<file path="src/rtl/m2_sram_arbiter.sv">
// ============================================================================
// m2_sram_arbiter
//
// Shares the single external SRAM port between the two Milestone 2 engines:
// the fetch engine (reads pre-IDCT S' coefficients) and the write engine
// (writes packed YUV pixel pairs). Whole bursts are granted with round-robin
// fairness. A write grant is withheld while any read beat still has a data
// return ahead of it. Every SRAM command is registered, and returned read data
// is tagged with a valid strobe for the fetch engine.
//
// Ports
//   Clock, Resetn       system clock / asynchronous active-low reset
//   F_req, F_address,   fetch engine beat request, address, last-beat flag
//   F_last
//   F_gnt               fetch engine holds the port
//   F_rdata,            read data (combinational from SRAM) and its valid tag
//   F_rdata_valid
//   W_req, W_address,   write engine beat request, address, data, last flag
//   W_write_data,
//   W_last
//   W_gnt               write engine holds the port
//   SRAM_address,       registered SRAM command pins
//   SRAM_write_data,
//   SRAM_we_n
//   SRAM_read_data      SRAM read data, READ_LATENCY cycles after the address
//   burst_error         sticky: a burst reached MAX_BURST without its last beat
// ============================================================================
module m2_sram_arbiter #(
    parameter int READ_LATENCY = 2,
    parameter int MAX_BURST    = 64
) (
    input  logic        Clock,
    input  logic        Resetn,
    input  logic        F_req,
    input  logic [17:0] F_address,
    input  logic        F_last,
    output logic        F_gnt,
    output logic [15:0] F_rdata,
    output logic        F_rdata_valid,
    input  logic        W_req,
    input  logic [17:0] W_address,
    input  logic [15:0] W_write_data,
    input  logic        W_last,
    output logic        W_gnt,
    output logic [17:0] SRAM_address,
    output logic [15:0] SRAM_write_data,
    output logic        SRAM_we_n,
    input  logic [15:0] SRAM_read_data,
    output logic        burst_error
);

    localparam int CNT_W = $clog2(MAX_BURST + 1);

    typedef enum logic [1:0] {
        IDLE  = 2'd0,
        GNT_F = 2'd1,
        GNT_W = 2'd2
    } state_t;

    state_t                  state_q;
    logic                    lastServedW_q;
    logic [CNT_W-1:0]        beatCnt_q;
    logic [READ_LATENCY:0]   tagPipe_q;
    logic [17:0]             sramAddress_q;
    logic [15:0]             sramWriteData_q;
    logic                    sramWeN_q;
    logic                    burstError_q;

    logic                    readsPending;
    logic                    wEligible;
    logic                    fEligible;
    logic                    fBeat;
    logic                    wBeat;
    logic                    beatLast;
    logic [CNT_W-1:0]        beatCntInc;
    logic                    hitMax;
    logic                    burstEnd;

    // A tag in the final pipe stage is being returned this cycle, so only the
    // earlier stages represent reads whose data is still to come.
    assign readsPending = |tagPipe_q[READ_LATENCY-1:0];
    assign wEligible    = W_req & ~readsPending;
    assign fEligible    = F_req;

    assign fBeat      = (state_q == GNT_F) & F_req;
    assign wBeat      = (state_q == GNT_W) & W_req;
    assign beatLast   = fBeat ? F_last : W_last;
    assign beatCntInc = beatCnt_q + CNT_W'(1);
    assign hitMax     = (beatCntInc == CNT_W'(MAX_BURST));
    assign burstEnd   = (fBeat | wBeat) & (beatLast | hitMax);

    // Grant FSM, beat counter, read-tag pipe and registered SRAM command.
    // A granted requester keeps the port while idle (burst lock); the port
    // always drops to IDLE for one cycle between bursts.
    always_ff @(posedge Clock or negedge Resetn) begin
        if (!Resetn) begin
            state_q         <= IDLE;
            lastServedW_q   <= 1'b0;
            beatCnt_q       <= '0;
            tagPipe_q       <= '0;
            sramAddress_q   <= '0;
            sramWriteData_q <= '0;
            sramWeN_q       <= 1'b1;
            burstError_q    <= 1'b0;
        end else begin
            tagPipe_q <= {tagPipe_q[READ_LATENCY-1:0], fBeat};
            sramWeN_q <= ~wBeat;

            if (fBeat) begin
                sramAddress_q <= F_address;
            end
            if (wBeat) begin
                sramAddress_q   <= W_address;
                sramWriteData_q <= W_write_data;
            end

            if (fBeat | wBeat) begin
                beatCnt_q <= burstEnd ? '0 : beatCntInc;
            end

            if (burstEnd) begin
                state_q       <= IDLE;
                lastServedW_q <= wBeat;
                if (!beatLast) begin
                    burstError_q <= 1'b1;
                end
            end else if (state_q == IDLE) begin
                // On a tie the requester not served last wins.
                if (fEligible && wEligible) begin
                    state_q <= lastServedW_q ? GNT_F : GNT_W;
                end else if (wEligible) begin
                    state_q <= GNT_W;
                end else if (fEligible) begin
                    state_q <= GNT_F;
                end
            end
        end
    end

    assign F_gnt           = (state_q == GNT_F);
    assign W_gnt           = (state_q == GNT_W);
    assign F_rdata         = SRAM_read_data;
    assign F_rdata_valid   = tagPipe_q[READ_LATENCY];
    assign SRAM_address    = sramAddress_q;
    assign SRAM_write_data = sramWriteData_q;
    assign SRAM_we_n       = sramWeN_q;
    assign burst_error     = burstError_q;

endmodule
</file>
<file path="config.mk">
export PLATFORM = asap7
export DESIGN_NAME = m2_sram_arbiter
export DESIGN_NICKNAME = d
export VERILOG_FILES = /design/src/rtl/m2_sram_arbiter.sv
export SDC_FILE = /design/constraint.sdc
export NUM_CORES = 1
export LEC_CHECK = 0
export ABC_CLOCK_PERIOD_IN_PS = 676
export BUFFER_PORTS_ARGS = -buffer_cell BUFx2_ASAP7_75t_R
export CAP_MARGIN = 10
export CORE_UTILIZATION = 30
export CORNER = TC
export CTS_BUF_LIST = BUFx16f_ASAP7_75t_R
export DETAILED_ROUTE_END_ITERATION = 8
export GPL_TIMING_DRIVEN = 0
export SETUP_SLACK_MARGIN = 50.0
export SLEW_MARGIN = 20
export SYNTH_ARGS = -nofsm -noshare
export SYNTH_HDL_FRONTEND = slang
export SYNTH_SLANG_ARGS = --single-unit
</file>
<file path="constraint.sdc">
# times in ps, capacitances in fF
create_clock -name Clock -period 676 [get_ports Clock]
set_clock_uncertainty 10 [all_clocks]
set_input_delay 33.8 -clock Clock [delete_from_list [all_inputs] [get_ports Clock]]
set_output_delay 33.8 -clock Clock [all_outputs]
set_load 2 [all_outputs]
</file>
==> results of run 1 <==
final cells by class:
cell class / instances / area [um^2]
tie cells: 49 / 2.14
repair buffers: 112 / 8.16
multi-input cells: 145 / 13.7
well taps: 80 / 2.33
clock buffers: 5 / 1.60
fillers: 668 / 67.7
inverters: 47 / 2.08
plain buffers: 32 / 2.42
flip-flops and latches: 49 / 18.6
clock inverters: 3 / 0.175
path summary, 6_finish.rpt:
kind	to	slack [ps]	cells after the start
setup / recovery	beatCnt_q[3]	373	6
hold / removal	SRAM_write_data[3]	20	3
setup reg to reg	beatCnt_q[3]	373	6
hold reg to reg	tagPipe_q[1]	40	1
max in group asynchronous	SRAM_we_n	545	1
min in group asynchronous	SRAM_write_data[10]	24	1
per-stage QoR:
| step | total power [mW] | setup WS [ps] | area, um^2 |
|---|---|---|---|
| 6_report | 0.460 | 373 | 51.2 |
| 5_1_grt | 0.480 | 365 | 51.2 |
| 4_1_cts | 0.465 | 374 | 51.2 |
| 3_5_place_dp | 0.378 | 375 | 49.5 |
| 3_3_place_gp | 0.377 | 377 | 49.5 |
| 2_1_floorplan | 0.315 | 394 | 39.0 |
where the power goes:
part | switching, mW | leakage, nW | internal, mW | total, mW
Clock | 0.0325 | 2.71 | 0.0523 | 0.0848
Sequential | 0.0152 | 8.13 | 0.132 | 0.147
Combinational | 0.116 | 25.1 | 0.112 | 0.228
flip-flops by register name, indices dropped and copies added, names as in the netlist:
signal / count
SRAM_write_data: 16
burst_error: 1
SRAM_we_n: 1
state_q: 2
lastServedW_q: 1
SRAM_address: 18
beatCnt_q: 7
tagPipe_q: 3
critical path: cells and delay by family, from the launching register on:
| family | cells | cell delay, ps |
|---|---|---|
| AOI/OAI and AO/OA | 2 | 78 |
| buffers and inverters | 3 | 74 |
| DFF | 1 | 77 |
| and+or+nand+nor | 1 | 56 |
cells in the mapped netlist, drive strengths merged:
library cell | instances | area share, %
NAND2 | 2 | 0.47
DFFASRHQN | 49 | 50
OR3 | 4 | 0.95
OR5 | 1 | 0.32
BUF | 32 | 6.6
AND3 | 3 | 0.71
AOI21 | 1 | 0.32
OAI21 | 6 | 1.9
OR2 | 3 | 0.79
NOR2 | 1 | 0.24
NAND3 | 1 | 0.43
AO21 | 53 | 13
OA211 | 6 | 1.9
XNOR2 | 1 | 0.43
OA22 | 1 | 0.40
INV | 47 | 5.7
AND2 | 38 | 9.0
OAI22 | 1 | 0.40
AND4 | 18 | 5.0
TIEHI | 1 | 0.12
OA21 | 3 | 0.83
AO32 | 2 | 0.63
per-layer routing:
metal | GRT usage (%) | part of all wire (%)
M7 | 0 | 0
M6 | 0 | 0
M5 | 2.96 | 7.7
M4 | 2.91 | 13
M3 | 12.0 | 45
M2 | 13.3 | 34
cells by family after synthesis:
kind of cell / after synthesis
compound gates: 73
xor+xnor: 1
buf+inv: 79
flops: 49
other cells: 1
simple gates: 71
==> flow_summary.ini, run 1 <==
[floorplanning]
io-pin-count = 129
die_width_um = 13.1
core_um2 = 119
die_area_um2 = 171
die_h_um = 13.1
std_cell_rows = 40
floorplan.initialDensity_pct = 31.0

[detailed_routing]
post_drt_wl_per_cell_um = 1.71
first_iter_violations = 43
vias = 3011
drc = 0
wl_m3_um = 404
wl_m4_um = 114
antenna_left = 0
first_pass_iters = 4
vias_per_cell = 5.77
routed_wl_um = 891
wl_m2_um = 302

[critical_path]
r2r-start = state_q[1]
critPathKind = flip-flop to flip-flop
cp_max_fo = 9
max_stage_delay_ps = 77
cp-end-kind = flip-flop
critPathLaunch = state_q[1]
crit_required_ps = 703
crit_slowest_cell = DFFASRHQNx1
cp.arrival_ps = 329
crit_chain = INVx1 -> AND3x1 -> INVx3 -> AO32x1 -> BUFx6f -> OA211x2
start_kind = flip-flop

[synth]
synth_compound_area_share_pct = 18.9
synthSimpleGateAreaFrac_pct = 17.9
synth-xor-area-share_pct = 0.435
synth.avg_cell_area_um2 = 0.135
synth_comb_area_leader = compound AO/OA/AOI/OAI gates
synthAdderAreaFrac_pct = 0
ys_seq_elements = 49
synth_seq_area_share_pct = 50.4
netlist_area_um2 = 36.9
synthCells = 274
synth.distinct_cells = 26
ys.warnings.count = 1

[min_path]
hold_path.class = primary input to flip-flop
worstHoldStart = W_write_data[3]

[timing]
hold_viol_final = 0
tightestPinTransition_ps = 221
post-route-period-util_pct = 44.8
holdWs_ps = 19.7
layout_min_cycle_time_ps = 303
timing.slew.headroom_pct = 31.0
drv_slew = 0
fmax_mhz = 3300
rsz0062_at_grt = false
tns_ps = 0
setup_viol_count_final = 0

[cts]
holdBufCountCts = 0
cts-root-buf = BUFx16f
cts.reportedPaths.clkPinSlew_ps = 12
clock-sinks = 49
cts_buffers = 5
cts_setup_buffers = 0
insertion_delay_ps = 42
ctsResizeCount = 0
cts_max_level = 2
cts_tree = done
clock_path_buffers = 2

[global_route]
grt_pass1_wl_um = 1380
grt_pass1_vias = 3083
gr-total-overflow = 0
grt_max_degree = 50
grt_use_total_pct = 6.31

[final_layout]
layout.nets = 515
syn2layout_area_growth_pct = 39.0
diodes = 0
final_cell_mix = BUFx2 (142), AO21x1 (53), DFFASRHQNx1 (49), TIEHIx1 (49), INVx1 (47)
post-route-util_pct = 43.1
final_common_cell = BUFx2
layout-drive-gt1-share_pct = 46.2
final-instance-count-excl-fill = 522

[placed_design]
dp.cells = 514
gp_congestion = 0.520
port_buffers = 112
hpwl_um = 690

[run_status]
outcome = finished clean

[power_and_ir_drop]
ir_worst_vdd_v = 0.00386
p_leak_nw = 35.9
p_per_area_nw_per_um2 = 8980

[run]
cap_violations = 0
Note: power is estimated with default switching activity, not from simulation.
==> run 2, diff against run 1 <==
--- a/config.mk
+++ b/config.mk
@@ -5,7 +5,7 @@
 export SDC_FILE = /design/constraint.sdc
 export NUM_CORES = 1
 export LEC_CHECK = 0
-export ABC_CLOCK_PERIOD_IN_PS = 676
+export ABC_CLOCK_PERIOD_IN_PS = 320
 export BUFFER_PORTS_ARGS = -buffer_cell BUFx2_ASAP7_75t_R
 export CAP_MARGIN = 10
 export CORE_UTILIZATION = 30
==> constraint.sdc (replaced) <==
# times in ps, capacitances in fF
create_clock -name Clock -period 320 [get_ports Clock]
set_clock_uncertainty 10 [all_clocks]
set_input_delay 16 -clock Clock [delete_from_list [all_inputs] [get_ports Clock]]
set_output_delay 16 -clock Clock [all_outputs]
set_load 2 [all_outputs]
==> run 2 against run 1 <==
  * Final cell count is 2.1% higher
  * Routed wire length rose by 3.5%
  * Flip-flop and latch count is the same
  * Hold slack got worse by 18 ps
  * Combinational power up 120%
  * Fmax grew 13%
  * Critical path type unchanged
  * Critical endpoint is now beatCnt_q[4]
  * Sequential share of layout area shrank 0.85 points
  * Clock power increased by 120%
  * Total power up 120%
  * Register-to-register slack got worse by 320 ps
  * Critical path depth decreased by 1
  * Die area unchanged
==> flow_summary.ini, run 2 (synthesized netlist as in run 1, its figures left out) <==
[run_status]
outcome = finished clean

[power_and_ir_drop]
clkPwrFrac_pct = 18.7
pwr-share-seq_pct = 30.5
switchingPower_mw = 0.357
combinationalPowerShare_pct = 50.8
p_leak_nw = 38.0
ir_worst_vdd_v = 0.00704
swShare_pct = 35.6
p_per_area_nw_per_um2 = 19100
fin_total_pwr_mw = 1.00
p_int_mw = 0.645

[detailed_routing]
drc = 0
vias = 3071
first_pass_iters = 4
wl_m3_um = 408
vias_per_cell = 5.76
post_drt_wl_per_cell_um = 1.73
antenna_left = 0
wl_m4_um = 110
wl_m2_um = 338
routed_wl_um = 922
first_iter_violations = 64

[final_layout]
final_common_cell = BUFx2
fillers = 657
largest_register_ffs = 18
layout-drive-gt1-share_pct = 48.1
post-route-util_pct = 44.1
syn2layout_area_growth_pct = 42.3
diodes = 0
final-instance-count-excl-fill = 533
layout.nets = 526
fin_area_um2 = 52.5
final_cell_mix = BUFx2 (142), AO21x1 (53), DFFASRHQNx1 (49), TIEHIx1 (49), INVx1 (46)

[global_route]
grt_use_total_pct = 6.51
gr-total-overflow = 0
grt_pass1_wl_um = 1410
grt_max_degree = 50
grt_pass1_vias = 3066

[floorplanning]
io-pin-count = 129
die_width_um = 13.1
core_um2 = 119
die_h_um = 13.1
std_cell_rows = 40
floorplan.initialDensity_pct = 31.0
die_area_um2 = 171

[timing]
layout_min_cycle_time_ps = 267
tns_ps = 0
drv_slew = 0
tightestPinTransition_ps = 222
rsz0062_at_grt = true
fmax_mhz = 3740
timing.slew.headroom_pct = 30.7
post-route-period-util_pct = 83.5
holdWs_ps = 2.20
hold_viol_final = 0
setup_ws_ps = 52.9
setup_viol_count_final = 0

[placed_design]
hpwl_um = 687
dp.cells = 514
pre_cts_ws_ps = 22.2
port_buffers = 112
gp_congestion = 0.512
placed_area_um2 = 49.5

[critical_path]
critPathKind = flip-flop to flip-flop
crit_required_ps = 345
cp-end-kind = flip-flop
start_kind = flip-flop
cp_max_fo = 9
cp.arrival_ps = 292

[cts]
cts.reportedPaths.clkPinSlew_ps = 12
insertion_delay_ps = 41
cts-root-buf = BUFx16f
clock_path_buffers = 2
holdBufCountCts = 0
cts_tree = done
cts_max_level = 2
cts_buffers = 5
clock-sinks = 49

[run]
cap_violations = 0

[min_path]
hold_path.class = primary input to flip-flop
[run 2: what timing repair did]
item,in CTS,in global routing
pin swaps,2,3
endpoints found under the hold margin,0,0
endpoints found under the setup margin,38,23
resized for setup,1,2
setup buffers,8,3
[run 2: worst paths after layout]
kind | start | end | slack (ps) | cells after the start
max reg2reg | beatCnt_q[1] | beatCnt_q[4] | 53 | 5
min in group asynchronous | Resetn | SRAM_address[2] | 8 | 1
min reg2reg | tagPipe_q[1] | tagPipe_q[2] | 41 | 1
max in group asynchronous | Resetn | SRAM_we_n | 200 | 1
max | beatCnt_q[1] | beatCnt_q[4] | 53 | 5
min | W_write_data[6] | SRAM_write_data[6] | 2 | 3
[run 2: layout make-up]
cell class / instances / area, um^2 / share of cell area (%)
Tap cell: 80 / 2.33 / 4.45
Tie cell: 49 / 2.14 / 4.08
Multi-Input combinational cell: 145 / 13.9 / 26.5
Buffer: 32 / 2.42 / 4.61
Timing Repair Buffer: 123 / 9.13 / 17.4
Clock inverter: 3 / 0.262 / 0.500
Inverter: 47 / 2.08 / 3.97
Sequential cell: 49 / 18.6 / 35.4
Clock buffer: 5 / 1.60 / 3.06
[run 2: worst max-delay path, cell delays in order, from the launching register on]
cell and delay [ps]:
DFFASRHQNx1 62, OR5x1 61, OR3x1 37, AO32x1 32, BUFx6f 22, OA211x2 35
[run 2: per-layer routing]
layer	part of all wire [%]	vias to the layer above	global-route usage [%]
M1	-	1180	-
M2	37	1601	14.1
M3	44	211	12.1
M4	12	79	3.03
M5	7.0	0	2.91
M6	0	0	0
M7	0	-	0
[run 2: power groups by stage]
stage                     Combinational, mW  Clock [mW]  Sequential (mW)
after floorplan                       0.355           0            0.311
final                                 0.510       0.187            0.305
after global routing                  0.538       0.197            0.309
after global placement                0.481           0            0.314
after CTS                             0.509       0.191            0.305
after detailed placement              0.484           0            0.315
